`config.mk`:
```
export PLATFORM = asap7
export DESIGN_NAME = c7blsu_stbuf
export DESIGN_NICKNAME = d
export VERILOG_FILES = /design/src/rtl/c7blsu_pkg.sv /design/src/rtl/c7blsu_stbuf_fifo.sv /design/src/rtl/c7blsu_stbuf.sv
export SDC_FILE = /design/constraint.sdc
export NUM_CORES = 1
export LEC_CHECK = 0
export BUFFER_PORTS_ARGS = -buffer_cell BUFx4_ASAP7_75t_R
export CAP_MARGIN = 40
export CORE_MARGIN = 1
export CORE_UTILIZATION = 54
export CORNER = TC
export CTS_CLUSTER_SIZE = 40
export DETAILED_ROUTE_END_ITERATION = 10
export PLACE_DENSITY = 0.79
export SYNTH_ARGS = -nofsm -noshare
export SYNTH_HDL_FRONTEND = slang
export SYNTH_SLANG_ARGS = --single-unit
```
`constraint.sdc`:
```
# times in ps, capacitances in fF
create_clock -name clk -period 859 [get_ports clk]
set_clock_uncertainty 10 [all_clocks]
set_input_delay 42.95 -clock clk [delete_from_list [all_inputs] [get_ports clk]]
set_output_delay 42.95 -clock clk [all_outputs]
set_load 2 [all_outputs]
```
`src/rtl/c7blsu_pkg.sv`:
```
// Shared types for the LSU store buffer: drain FSM states, store entry layout, default depth.
package c7blsu_pkg;
  localparam int STBUF_DEPTH = 4;

  typedef enum logic [1:0] {
    IDLE   = 2'd0,
    SEND   = 2'd1,
    WAIT_B = 2'd2
  } drain_st_e;

  typedef struct packed {
    logic [31:0] addr;
    logic [31:0] data;
    logic [3:0]  strb;
  } st_ent_t;
endpackage

```
`src/rtl/c7blsu_stbuf_fifo.sv`:
```
// Store-entry FIFO: entry array, head/tail pointers, occupancy count and per-entry valid bits.
module c7blsu_stbuf_fifo
  import c7blsu_pkg::*;
#(
  parameter  int DEPTH = STBUF_DEPTH,
  localparam int CW    = $clog2(DEPTH + 1),
  localparam int PW    = $clog2(DEPTH)
) (
  input  logic                   clk,
  input  logic                   reset,
  input  logic                   push,
  input  st_ent_t                push_ent,
  input  logic                   pop,
  output st_ent_t                head_ent,
  output logic [CW-1:0]          cnt,
  output logic                   full,
  output logic                   empty,
  output logic [DEPTH-1:0]       vld,
  output logic [DEPTH-1:0][29:0] waddr
);
  logic [PW-1:0] head, tail;
  st_ent_t       ents [DEPTH];

  always_ff @(posedge clk or posedge reset) begin
    if (reset) begin
      head <= '0;
      tail <= '0;
      cnt  <= '0;
    end else begin
      if (push) tail <= tail + PW'(1);
      if (pop)  head <= head + PW'(1);
      case ({push, pop})
        2'b10:   cnt <= cnt + CW'(1);
        2'b01:   cnt <= cnt - CW'(1);
        default: ;
      endcase
    end
  end

  // push is gated by ~full and pop needs cnt!=0, so both never target one slot
  always_ff @(posedge clk or posedge reset) begin
    if (reset) begin
      vld <= '0;
      for (int i = 0; i < DEPTH; i++) ents[i] <= '0;
    end else begin
      for (int i = 0; i < DEPTH; i++) begin
        if (push && tail == PW'(i)) begin
          ents[i] <= push_ent;
          vld[i]  <= 1'b1;
        end else if (pop && head == PW'(i)) begin
          vld[i]  <= 1'b0;
        end
      end
    end
  end

  always_comb begin
    for (int i = 0; i < DEPTH; i++) waddr[i] = ents[i].addr[31:2];
  end

  assign head_ent = ents[head];
  assign full     = (cnt == CW'(DEPTH));
  assign empty    = (cnt == '0);
endmodule

```
`src/rtl/c7blsu_stbuf.sv`:
```
// Store buffer top: drains queued stores one at a time over the BIU AW/W handshake.
// C7B_STBUF_LDCHK_EN selects per-word load-hazard matching instead of wait-for-empty.
module c7blsu_stbuf
  import c7blsu_pkg::*;
#(
  parameter  int DEPTH = STBUF_DEPTH,
  localparam int CW    = $clog2(DEPTH + 1)
) (
  input  logic          clk,
  input  logic          reset,
  input  logic          st_val,
  input  logic [31:0]   st_addr,
  input  logic [31:0]   st_data,
  input  logic [3:0]    st_strb,
  output logic          st_rdy,
  output logic          stbuf_empty,
  output logic [CW-1:0] stbuf_cnt,
  input  logic [31:0]   ld_chk_addr,
  output logic          ld_chk_hit,
  output logic          lsu_biu_wr_aw_req,
  output logic [31:0]   lsu_biu_wr_addr,
  output logic          lsu_biu_wr_w_req,
  output logic [31:0]   lsu_biu_wr_data,
  output logic [3:0]    lsu_biu_wr_strb,
  output logic          lsu_biu_wr_last,
  input  logic          biu_lsu_wr_aw_ack,
  input  logic          biu_lsu_wr_w_ack,
  input  logic          biu_lsu_write_done
);
  drain_st_e              st_q, st_d;
  logic                   aw_pend_q, aw_pend_d, w_pend_q, w_pend_d;
  logic                   aw_left, w_left;
  logic                   push, pop, full;
  st_ent_t                in_ent, head_ent;
  logic [DEPTH-1:0]       vld;
  logic [DEPTH-1:0][29:0] waddr;

  assign in_ent = '{addr: st_addr, data: st_data, strb: st_strb};
  assign push   = st_val & ~full;
  assign st_rdy = ~full;

  c7blsu_stbuf_fifo #(.DEPTH(DEPTH)) u_fifo (
    .clk      (clk),
    .reset    (reset),
    .push     (push),
    .push_ent (in_ent),
    .pop      (pop),
    .head_ent (head_ent),
    .cnt      (stbuf_cnt),
    .full     (full),
    .empty    (stbuf_empty),
    .vld      (vld),
    .waddr    (waddr)
  );

  always_ff @(posedge clk or posedge reset) begin
    if (reset) begin
      st_q      <= IDLE;
      aw_pend_q <= 1'b0;
      w_pend_q  <= 1'b0;
    end else begin
      st_q      <= st_d;
      aw_pend_q <= aw_pend_d;
      w_pend_q  <= w_pend_d;
    end
  end

  // write_done only counts once both channels are acked (same-cycle final ack allowed)
  always_comb begin
    st_d      = st_q;
    aw_pend_d = aw_pend_q;
    w_pend_d  = w_pend_q;
    pop       = 1'b0;
    aw_left   = aw_pend_q & ~biu_lsu_wr_aw_ack;
    w_left    = w_pend_q & ~biu_lsu_wr_w_ack;
    case (st_q)
      IDLE: begin
        if (stbuf_cnt != '0) begin
          st_d      = SEND;
          aw_pend_d = 1'b1;
          w_pend_d  = 1'b1;
        end
      end
      SEND: begin
        aw_pend_d = aw_left;
        w_pend_d  = w_left;
        if (!aw_left && !w_left) begin
          if (biu_lsu_write_done) begin
            pop  = 1'b1;
            st_d = IDLE;
          end else begin
            st_d = WAIT_B;
          end
        end
      end
      WAIT_B: begin
        if (biu_lsu_write_done) begin
          pop  = 1'b1;
          st_d = IDLE;
        end
      end
      default: st_d = IDLE;
    endcase
  end

  assign lsu_biu_wr_aw_req = aw_pend_q;
  assign lsu_biu_wr_w_req  = w_pend_q;
  assign lsu_biu_wr_addr   = head_ent.addr;
  assign lsu_biu_wr_data   = head_ent.data;
  assign lsu_biu_wr_strb   = head_ent.strb;
  assign lsu_biu_wr_last   = 1'b1;

`ifdef C7B_STBUF_LDCHK_EN
  logic unused_ld;
  assign unused_ld = ^ld_chk_addr[1:0];

  always_comb begin
    ld_chk_hit = 1'b0;
    for (int i = 0; i < DEPTH; i++)
      if (vld[i] && waddr[i] == ld_chk_addr[31:2]) ld_chk_hit = 1'b1;
  end
`else
  logic unused_ld;
  assign unused_ld  = ^{ld_chk_addr, vld, waddr};
  assign ld_chk_hit = ~stbuf_empty;
`endif
endmodule

```
==> results.md, run 1 <==
- Skew-Pair Late Insertion Delay: 96 ps
- IO Pins: 183
- Setup violations, final: 0
- Type of origin of the critical path: register
- First-pass GRT wire length: 6700 um
- Critical Path AT: 510 ps
- Worst slew pin tran: 398 ps
- Post-DP HPWL: 2270 um
- Tmin final: 563 ps
- WP buf/inv: 2
- Final WL: 4090 um
- Critical-path cell list: BUFx10 -> OA211x2 -> AO21x1 -> BUFx4
- Post-Syn Area per Cell: 0.144 um^2
- Seq cells post-synth: 283
- Vias per cell: 6.68
- Fraction of layout cells with a size suffix above 1: 38.7%
- Slowest-stage cell, CP: DFFASRHQNx1
- Worst-path fanout max: 142
- Setup TNS: 0 ps
- Via Count: 14900
- GR peak layer: M2
- GR M3 Demand/Resource: 21.9%
- Distinct cell type count after synthesis: 25
- Postcts setup bufs: 0
- H-tree depth: 2
- Area fraction of the dominant cell type after synthesis: 50.7%
- Final Max Tran Viols: 82
- Commonest non-fill, non-tap cell in the layout: NAND2x1
- CTS Sinks: 283
- Syn Std Cell Area: 212 um^2
- I/O Buffers: 149
- Max_slew headroom: -24.4%
- RSZ-0062 raised after global routing: false
- Hold Path Class: input pin to register
- Worst Setup End Kind: output pin
- Seq/Total Area, Yosys: 50.7%
- Most used DFF post-synth: DFFASRHQNx1
- FP Rows: 73
- Power per cell area: 9090 nW/um^2
- Area Growth Syn to Fin: 23.4%
- R2r worst-path depth: 6
- Largest net degree at the start of global routing: 152
- Worst Path Class, Setup: register to output pin
- Grt ovf: 0
- Max IR drop VDD: 0.00276 V
- Post-layout util: 67.0%
- M2 Usage GRT: 24.3%
- Per-cell routed wire length: 1.83 um
- GP Congestion: 0.533
- Max frequency: 1780 MHz
- Leak: 179 nW
- Cell family with most CP delay: compound AO/OA/AOI/OAI gates
- Clk slew on worst S/H paths: 15 ps
- Die footprint: 475 um^2
- CTS Buf Count: 35
- Fin crit share: 65.5%
- Crit path required time: 806 ps
- Worst hold margin: 8.75 ps
- Nets: 2172
- Synthesized netlist cell count: 1466
- 1st-pass router iterations: 4
- Area contributors post-synth: DFFASRHQNx1 51%, NAND2x1 14%, OA21x2 13%
- Synth Warn #: 1
- Fraction of registers with async set or reset after synthesis: 100%
- Commonest non-fill, non-tap cells in the layout: 341 x NAND2x1, 284 x TIEHIx1, 283 x DFFASRHQNx1
- CTS Hold Buffers Added: 162
- Die Width: 21.8 um
- Initial DRC Count: 240
- Failing checks: max-slew violations
- Fillers: 1919
- Clk buf depth: 3
- Post-CTS sizing: 0
- DRC violation count after routing: 0
- Die Y: 21.8 um
- Initial Util: 54.3%
- TritonCTS clock tree: built
- Total GRT Usage: 10.5%
- WP depth: 4
- Max_cap viols: 0
- WHS Path Cells: 4
- Core area: 390 um^2
- Vias in the first global route: 13900
- Root Driver: BUFx4
- CP max stage delay: 110 ps
- Yosys top cell by area: DFFASRHQNx1
- Status: complete, but fails checks
- DRT antenna net count: 0
- Ant diodes: 0
- Final Hold Viols: 0
- GR Util M4: 2.96%
## path summary, 6_finish.rpt
| path | startpoint | to | slack [ps] |
|---|---|---|---|
| max | u_fifo.head[0] | lsu_biu_wr_data[1] | 296 |
| min | st_data[1] | u_fifo.ents[141] | 9 |
| max reg2reg | u_fifo.cnt[1] | u_fifo.waddr[117] | 404 |
| min reg2reg | u_fifo.waddr[115] | u_fifo.waddr[115] | 60 |
| max in group asynchronous | reset | u_fifo.waddr[93] | 656 |
| min in group asynchronous | reset | u_fifo.ents[220] | 22 |
## through the flow
step	power, W	worst slack, ps	cells	instance area (um^2)
CTS	0.00236	354	2169	256
global placement	0.00201	448	1949	235
detailed placement	0.00203	443	1950	236
global route	0.00246	286	2232	261
finish	0.00237	296	2232	261
floorplan	0.00180	23.3	1749	224
## synth_stat cells (3+ instances only)
master / count
BUFx3: 23
OR3x1: 5
AO21x1: 140
NAND2x1: 341
INVx1: 149
XNOR2x2: 5
OA21x2: 274
BUFx6f: 19
DFFASRHQNx1: 283
OR2x2: 5
AND2x2: 3
BUFx2: 59
OAI21x1: 4
NOR2x1: 69
OA211x2: 72
BUFx4f: 6
## kinds of logic (layout without fill, tap and decap cells)
logic type	after synthesis	after routing	synth area share (%)
buffers and inverters	257	594	7.73
other	1	284	0.0207
DFF	283	283	50.7
and+or+nand+nor	425	425	17.6
xor gates and xnor gates	6	6	0.455
AOI/OAI and AO/OA	494	494	23.5
## area by class of cell
type,instances,area [um^2],area share [%]
tie,284,12.4,4.76
sequential,283,107,41.1
inverter,150,6.63,2.54
clock inverter,1,0.0875,0.0335
tap,146,4.26,1.63
clock buffer,56,8.31,3.18
timing repair buffer,387,34.2,13.1
multi-input combinational,925,87.9,33.7
## worst register-to-register path: stages (launching register included)
cell and delay, ps:
DFFASRHQNx1 80, NAND2x2 28, OAI21x1 31, OR3x1 44, BUFx6f 37, NAND2x1 172
OA21x2 30
## power by group
group | internal (W) | switching (W) | total (W)
Clock | 0.000180 | 0.000134 | 0.000313
Combinational | 0.000695 | 0.000537 | 0.00123
Sequential | 0.000676 | 0.000151 | 0.000827
Total | 0.00155 | 0.000822 | 0.00237
## sequential cells by signal, summed over array words and instances (netlist names)
name and flops:
st_q 2, u_fifo.cnt 3, u_fifo.tail 2, u_fifo.waddr 120, lsu_biu_wr_aw_req 1, u_fifo.head 2
u_fifo.ents 152, lsu_biu_wr_w_req 1
## layer usage
layer / vias to the layer above / wire length [um]
M4: 138 / 463
M1: 5651 / -
M3: 920 / 2060
M6: 0 / 0
M2: 8198 / 1450
M5: 0 / 115
M7: - / 0
No activity file was read; power rests on OpenSTA's default activity.
==> inputs of run 2 (changes only) <==
--- a/config.mk
+++ b/config.mk
@@ -5,14 +5,15 @@
 export SDC_FILE = /design/constraint.sdc
 export NUM_CORES = 1
 export LEC_CHECK = 0
+export ABC_AREA = 1
 export BUFFER_PORTS_ARGS = -buffer_cell BUFx4_ASAP7_75t_R
 export CAP_MARGIN = 40
 export CORE_MARGIN = 1
-export CORE_UTILIZATION = 54
+export CORE_UTILIZATION = 59
 export CORNER = TC
 export CTS_CLUSTER_SIZE = 40
 export DETAILED_ROUTE_END_ITERATION = 10
-export PLACE_DENSITY = 0.79
+export PLACE_DENSITY = 0.82
 export SYNTH_ARGS = -nofsm -noshare
 export SYNTH_HDL_FRONTEND = slang
 export SYNTH_SLANG_ARGS = --single-unit
==> constraint.sdc (replaced) <==
# times in ps, capacitances in fF
create_clock -name clk -period 530 [get_ports clk]
set_clock_uncertainty 10 [all_clocks]
set_input_delay 26.5 -clock clk [delete_from_list [all_inputs] [get_ports clk]]
set_output_delay 26.5 -clock clk [all_outputs]
set_load 2 [all_outputs]
==> run 2 against run 1 <==
The flow now finishes without violations. Sequential share of layout area grew 0.52 points. Utilization is 8.6 points higher. Non-clock buffer count is 66 higher. Die area is 10% lower. Global-route usage up 1.4 points. Sequential power up 60%.
==> results.md, run 2 <==
- 1st-pass router iterations: 4 (unchanged)
- R2r worst-path depth: 10 (+4)
- Clk buf depth: 3 (unchanged)
- Type of origin of the critical path: register
- Yosys top cell by area: DFFASRHQNx1
- Synth Warn #: 1 (unchanged)
- Worst hold endpoint: lsu_biu_wr_aw_req
- Seq cells post-synth: 283 (unchanged)
- Fraction of registers with async set or reset after synthesis: 100% (unchanged)
- GP Congestion: 0.545 (+2.2%)
- DRC violation count after routing: 0 (unchanged)
- Total GRT Usage: 11.9% (+1.4 points)
- Post-DP HPWL: 2310 um (+1.7%)
- Area Growth Syn to Fin: 26.0%
- Power, Total: 0.00391 W (+65%)
- Root Driver: BUFx4
- Cell Area, Placed: 228 um^2 (-3.2%)
- Nets: 2124 (-2.2%)
- Skew-Pair Late Insertion Delay: 93 ps (-4 ps)
- Worst setup path startpoint: u_fifo.head[1]
- Final WL: 4230 um (+3.4%)
- Critical R2R Launch: u_fifo.cnt[0]
- Max frequency: 2120 MHz
- Status: completed
- Worst r2r dst: u_fifo.ents[144]
- TritonCTS clock tree: built
- Commonest non-fill, non-tap cell in the layout: AO21x1
- Commonest non-fill, non-tap cells in the layout: 467 x AO21x1, 298 x BUFx2, 285 x NOR2x1
- Non-filler instance count after layout: 2173 (-2.6%)
- Worst hold margin: 4.01 ps (-4.75 ps)
- Vias in the first global route: 14300 (+3.1%)
- I/O Buffers: 149 (unchanged)
- Max reg flops: 152 (unchanged)
- Max_slew headroom: 33.2% (+58 points)
- Fin crit share: 89.1%
- RSZ-0062 raised after global routing: false
- FP Rows: 68 (-6.8%)
- Syn Std Cell Area: 205 um^2 (-3.3%)
- Power per cell area: 15100 nW/um^2 (+67%)
- Tmin final: 472 ps
- Area fraction of the dominant cell type after synthesis: 52.4% (+1.7 points)
- Final Max Tran Viols: 0 (-100%)
- Wire length on M2: 1380 um (-4.9%)
- First-pass GRT wire length: 6860 um (+2.4%)
- Top sig layer: M5
- Setup violations, final: 0 (unchanged)
- Fillers: 1548 (-19%)
- M3 wire len: 2210 um (+6.8%)
- DRT antenna net count: 0 (unchanged)
- Die Y: 20.6 um (-5.4%)
- Worst Setup End Kind: output pin
- Hold Startpoint: biu_lsu_wr_aw_ack
- Grt ovf: 0 (unchanged)
- WL M4: 524 um (+13%)
- Final Hold Viols: 0 (unchanged)
- Setup TNS: 0 ps (unchanged)
- Fraction of layout cells with a size suffix above 1: 30.0% (-8.7 points)
- Ant diodes: 0 (unchanged)
- CTS Buf Count: 35 (unchanged)
- Inst Count DP: 1830 (-6.2%)
- Max IR drop VDD: 0.00559 V (+100%)
- Via Count: 14900 (+0.074%)
- Seq/Total Area, Yosys: 52.4% (+1.7 points)
- Reg with most FFs: u_fifo.ents
- Worst Path Class, Setup: register to output pin
- Clk slew on worst S/H paths: 15 ps (about the same)
- Largest net degree at the start of global routing: 145 (-4.6%)
- Leak: 167 nW (-6.7%)
- Core area: 341 um^2 (-12%)
- Worst slew pin tran: 214 ps (-184 ps)
- Hold Path Class: input pin to register
- Area of the multi-input gates: 85.1 um^2 (-3.2%)
- Max_cap viols: 0 (unchanged)
- Synth cell count leaders: 467 x AO21x1, 285 x NOR2x1, 283 x DFFASRHQNx1, 80 x AO21x2, 74 x NAND2x1
- H-tree depth: 2 (unchanged)
- Critical Path AT: 435 ps (-75 ps)
- IO Pins: 183 (unchanged)
- Die footprint: 425 um^2 (-10%)
- Area contributors post-synth: DFFASRHQNx1 52%, AO21x1 20%, NOR2x1 12%
- Crit path required time: 494 ps (-313 ps)
- Postcts setup bufs: 0 (unchanged)
- Initial DRC Count: 343 (+43%)
- Worst-path fanout max: 73 (-49%)
- Per-cell routed wire length: 1.95 um (+6.2%)
- Distinct cell type count after synthesis: 26 (+4.0%)
- Finished Cell Area: 258 um^2 (-1.3%)
- WHS Path Cells: 6 (+2)
- Most frequent cell after synthesis: AO21x1
- Die Width: 20.6 um (-5.4%)
- Most used DFF post-synth: DFFASRHQNx1
- Synthesized netlist cell count: 1349 (-8.0%)
- CTS Sinks: 283 (unchanged)
- Reg2Reg Setup Slack: 102 ps (-302 ps)
- Initial Util: 60.0% (+5.7 points)
- Post-Syn Area per Cell: 0.152 um^2 (+5.1%)
- FF/Latch Area: 107 um^2 (unchanged)
- Vias per cell: 6.87 (+2.8%)
==> run 2: routing by layer <==
layer  track usage, %  vias up
M2               27.3     8064
M7                  0        -
M5               2.49        0
M3               25.9     1152
M6                  0        0
M1                  -     5561
M4               2.41      141
==> run 2: through the flow <==
step / setup slack (ps) / util, %
finish: 58.0 / 75.6
global route: 56.5 / 75.6
CTS: 87.7 / 75.3
detailed placement: 143 / 66.9
global placement: 146 / 66.8
floorplan: 110 / -
==> run 2: logic make-up (layout without fill, tap and decap cells) <==
| logic type | Yosys count | in the layout | synth area share, % |
|---|---|---|---|
| AOI/OAI and AO/OA | 555 | 555 | 24.4 |
| xor gates and xnor gates | 6 | 6 | 0.470 |
| and+or+nand+nor | 381 | 381 | 16.7 |
| buffers and inverters | 123 | 528 | 5.97 |
| other | 1 | 284 | 0.0214 |
| DFF | 283 | 283 | 52.4 |
==> run 2: worst max path at each step <==
| stage | cells past startpoint | end | slack, ps |
|---|---|---|---|
| floorplan | 1 | lsu_biu_wr_aw_req | 110 |
| global placement | 9 | u_fifo.ents[12] | 146 |
| detailed placement | 9 | u_fifo.ents[154] | 143 |
| CTS | 6 | lsu_biu_wr_data[11] | 88 |
| global route | 6 | lsu_biu_wr_data[22] | 56 |
| finish | 6 | lsu_biu_wr_data[9] | 58 |
==> run 2: worst max-delay path: stages (launching register included) <==
cell,delay [ps]
DFFASRHQNx1,72
INVx4,37
BUFx10,68
AO21x1,40
AO21x1,25
NAND2x1,15
BUFx4,28
==> run 2: final cells by class <==
class | instances | share of cell area, %
Sequential cell | 283 | 41.6
Clock buffer | 56 | 3.14
Tap cell | 136 | 1.54
Multi-Input combinational cell | 942 | 33.0
Inverter | 19 | 0.430
Tie cell | 284 | 4.82
Timing Repair Buffer | 453 | 15.5
==> run 2: report_power, final <==
part,switching (W),internal (W),leakage [nW]
clock network,0.000211,0.000281,10.6
logic,0.000959,0.00113,107
registers,0.000237,0.00108,48.6
total,0.00141,0.00250,167
==> run 2: repair_timing <==
action,4_1_cts,5_1_grt
hold endpoints to repair,432,1
hold buffers,284,1
gates resized for setup,0,0
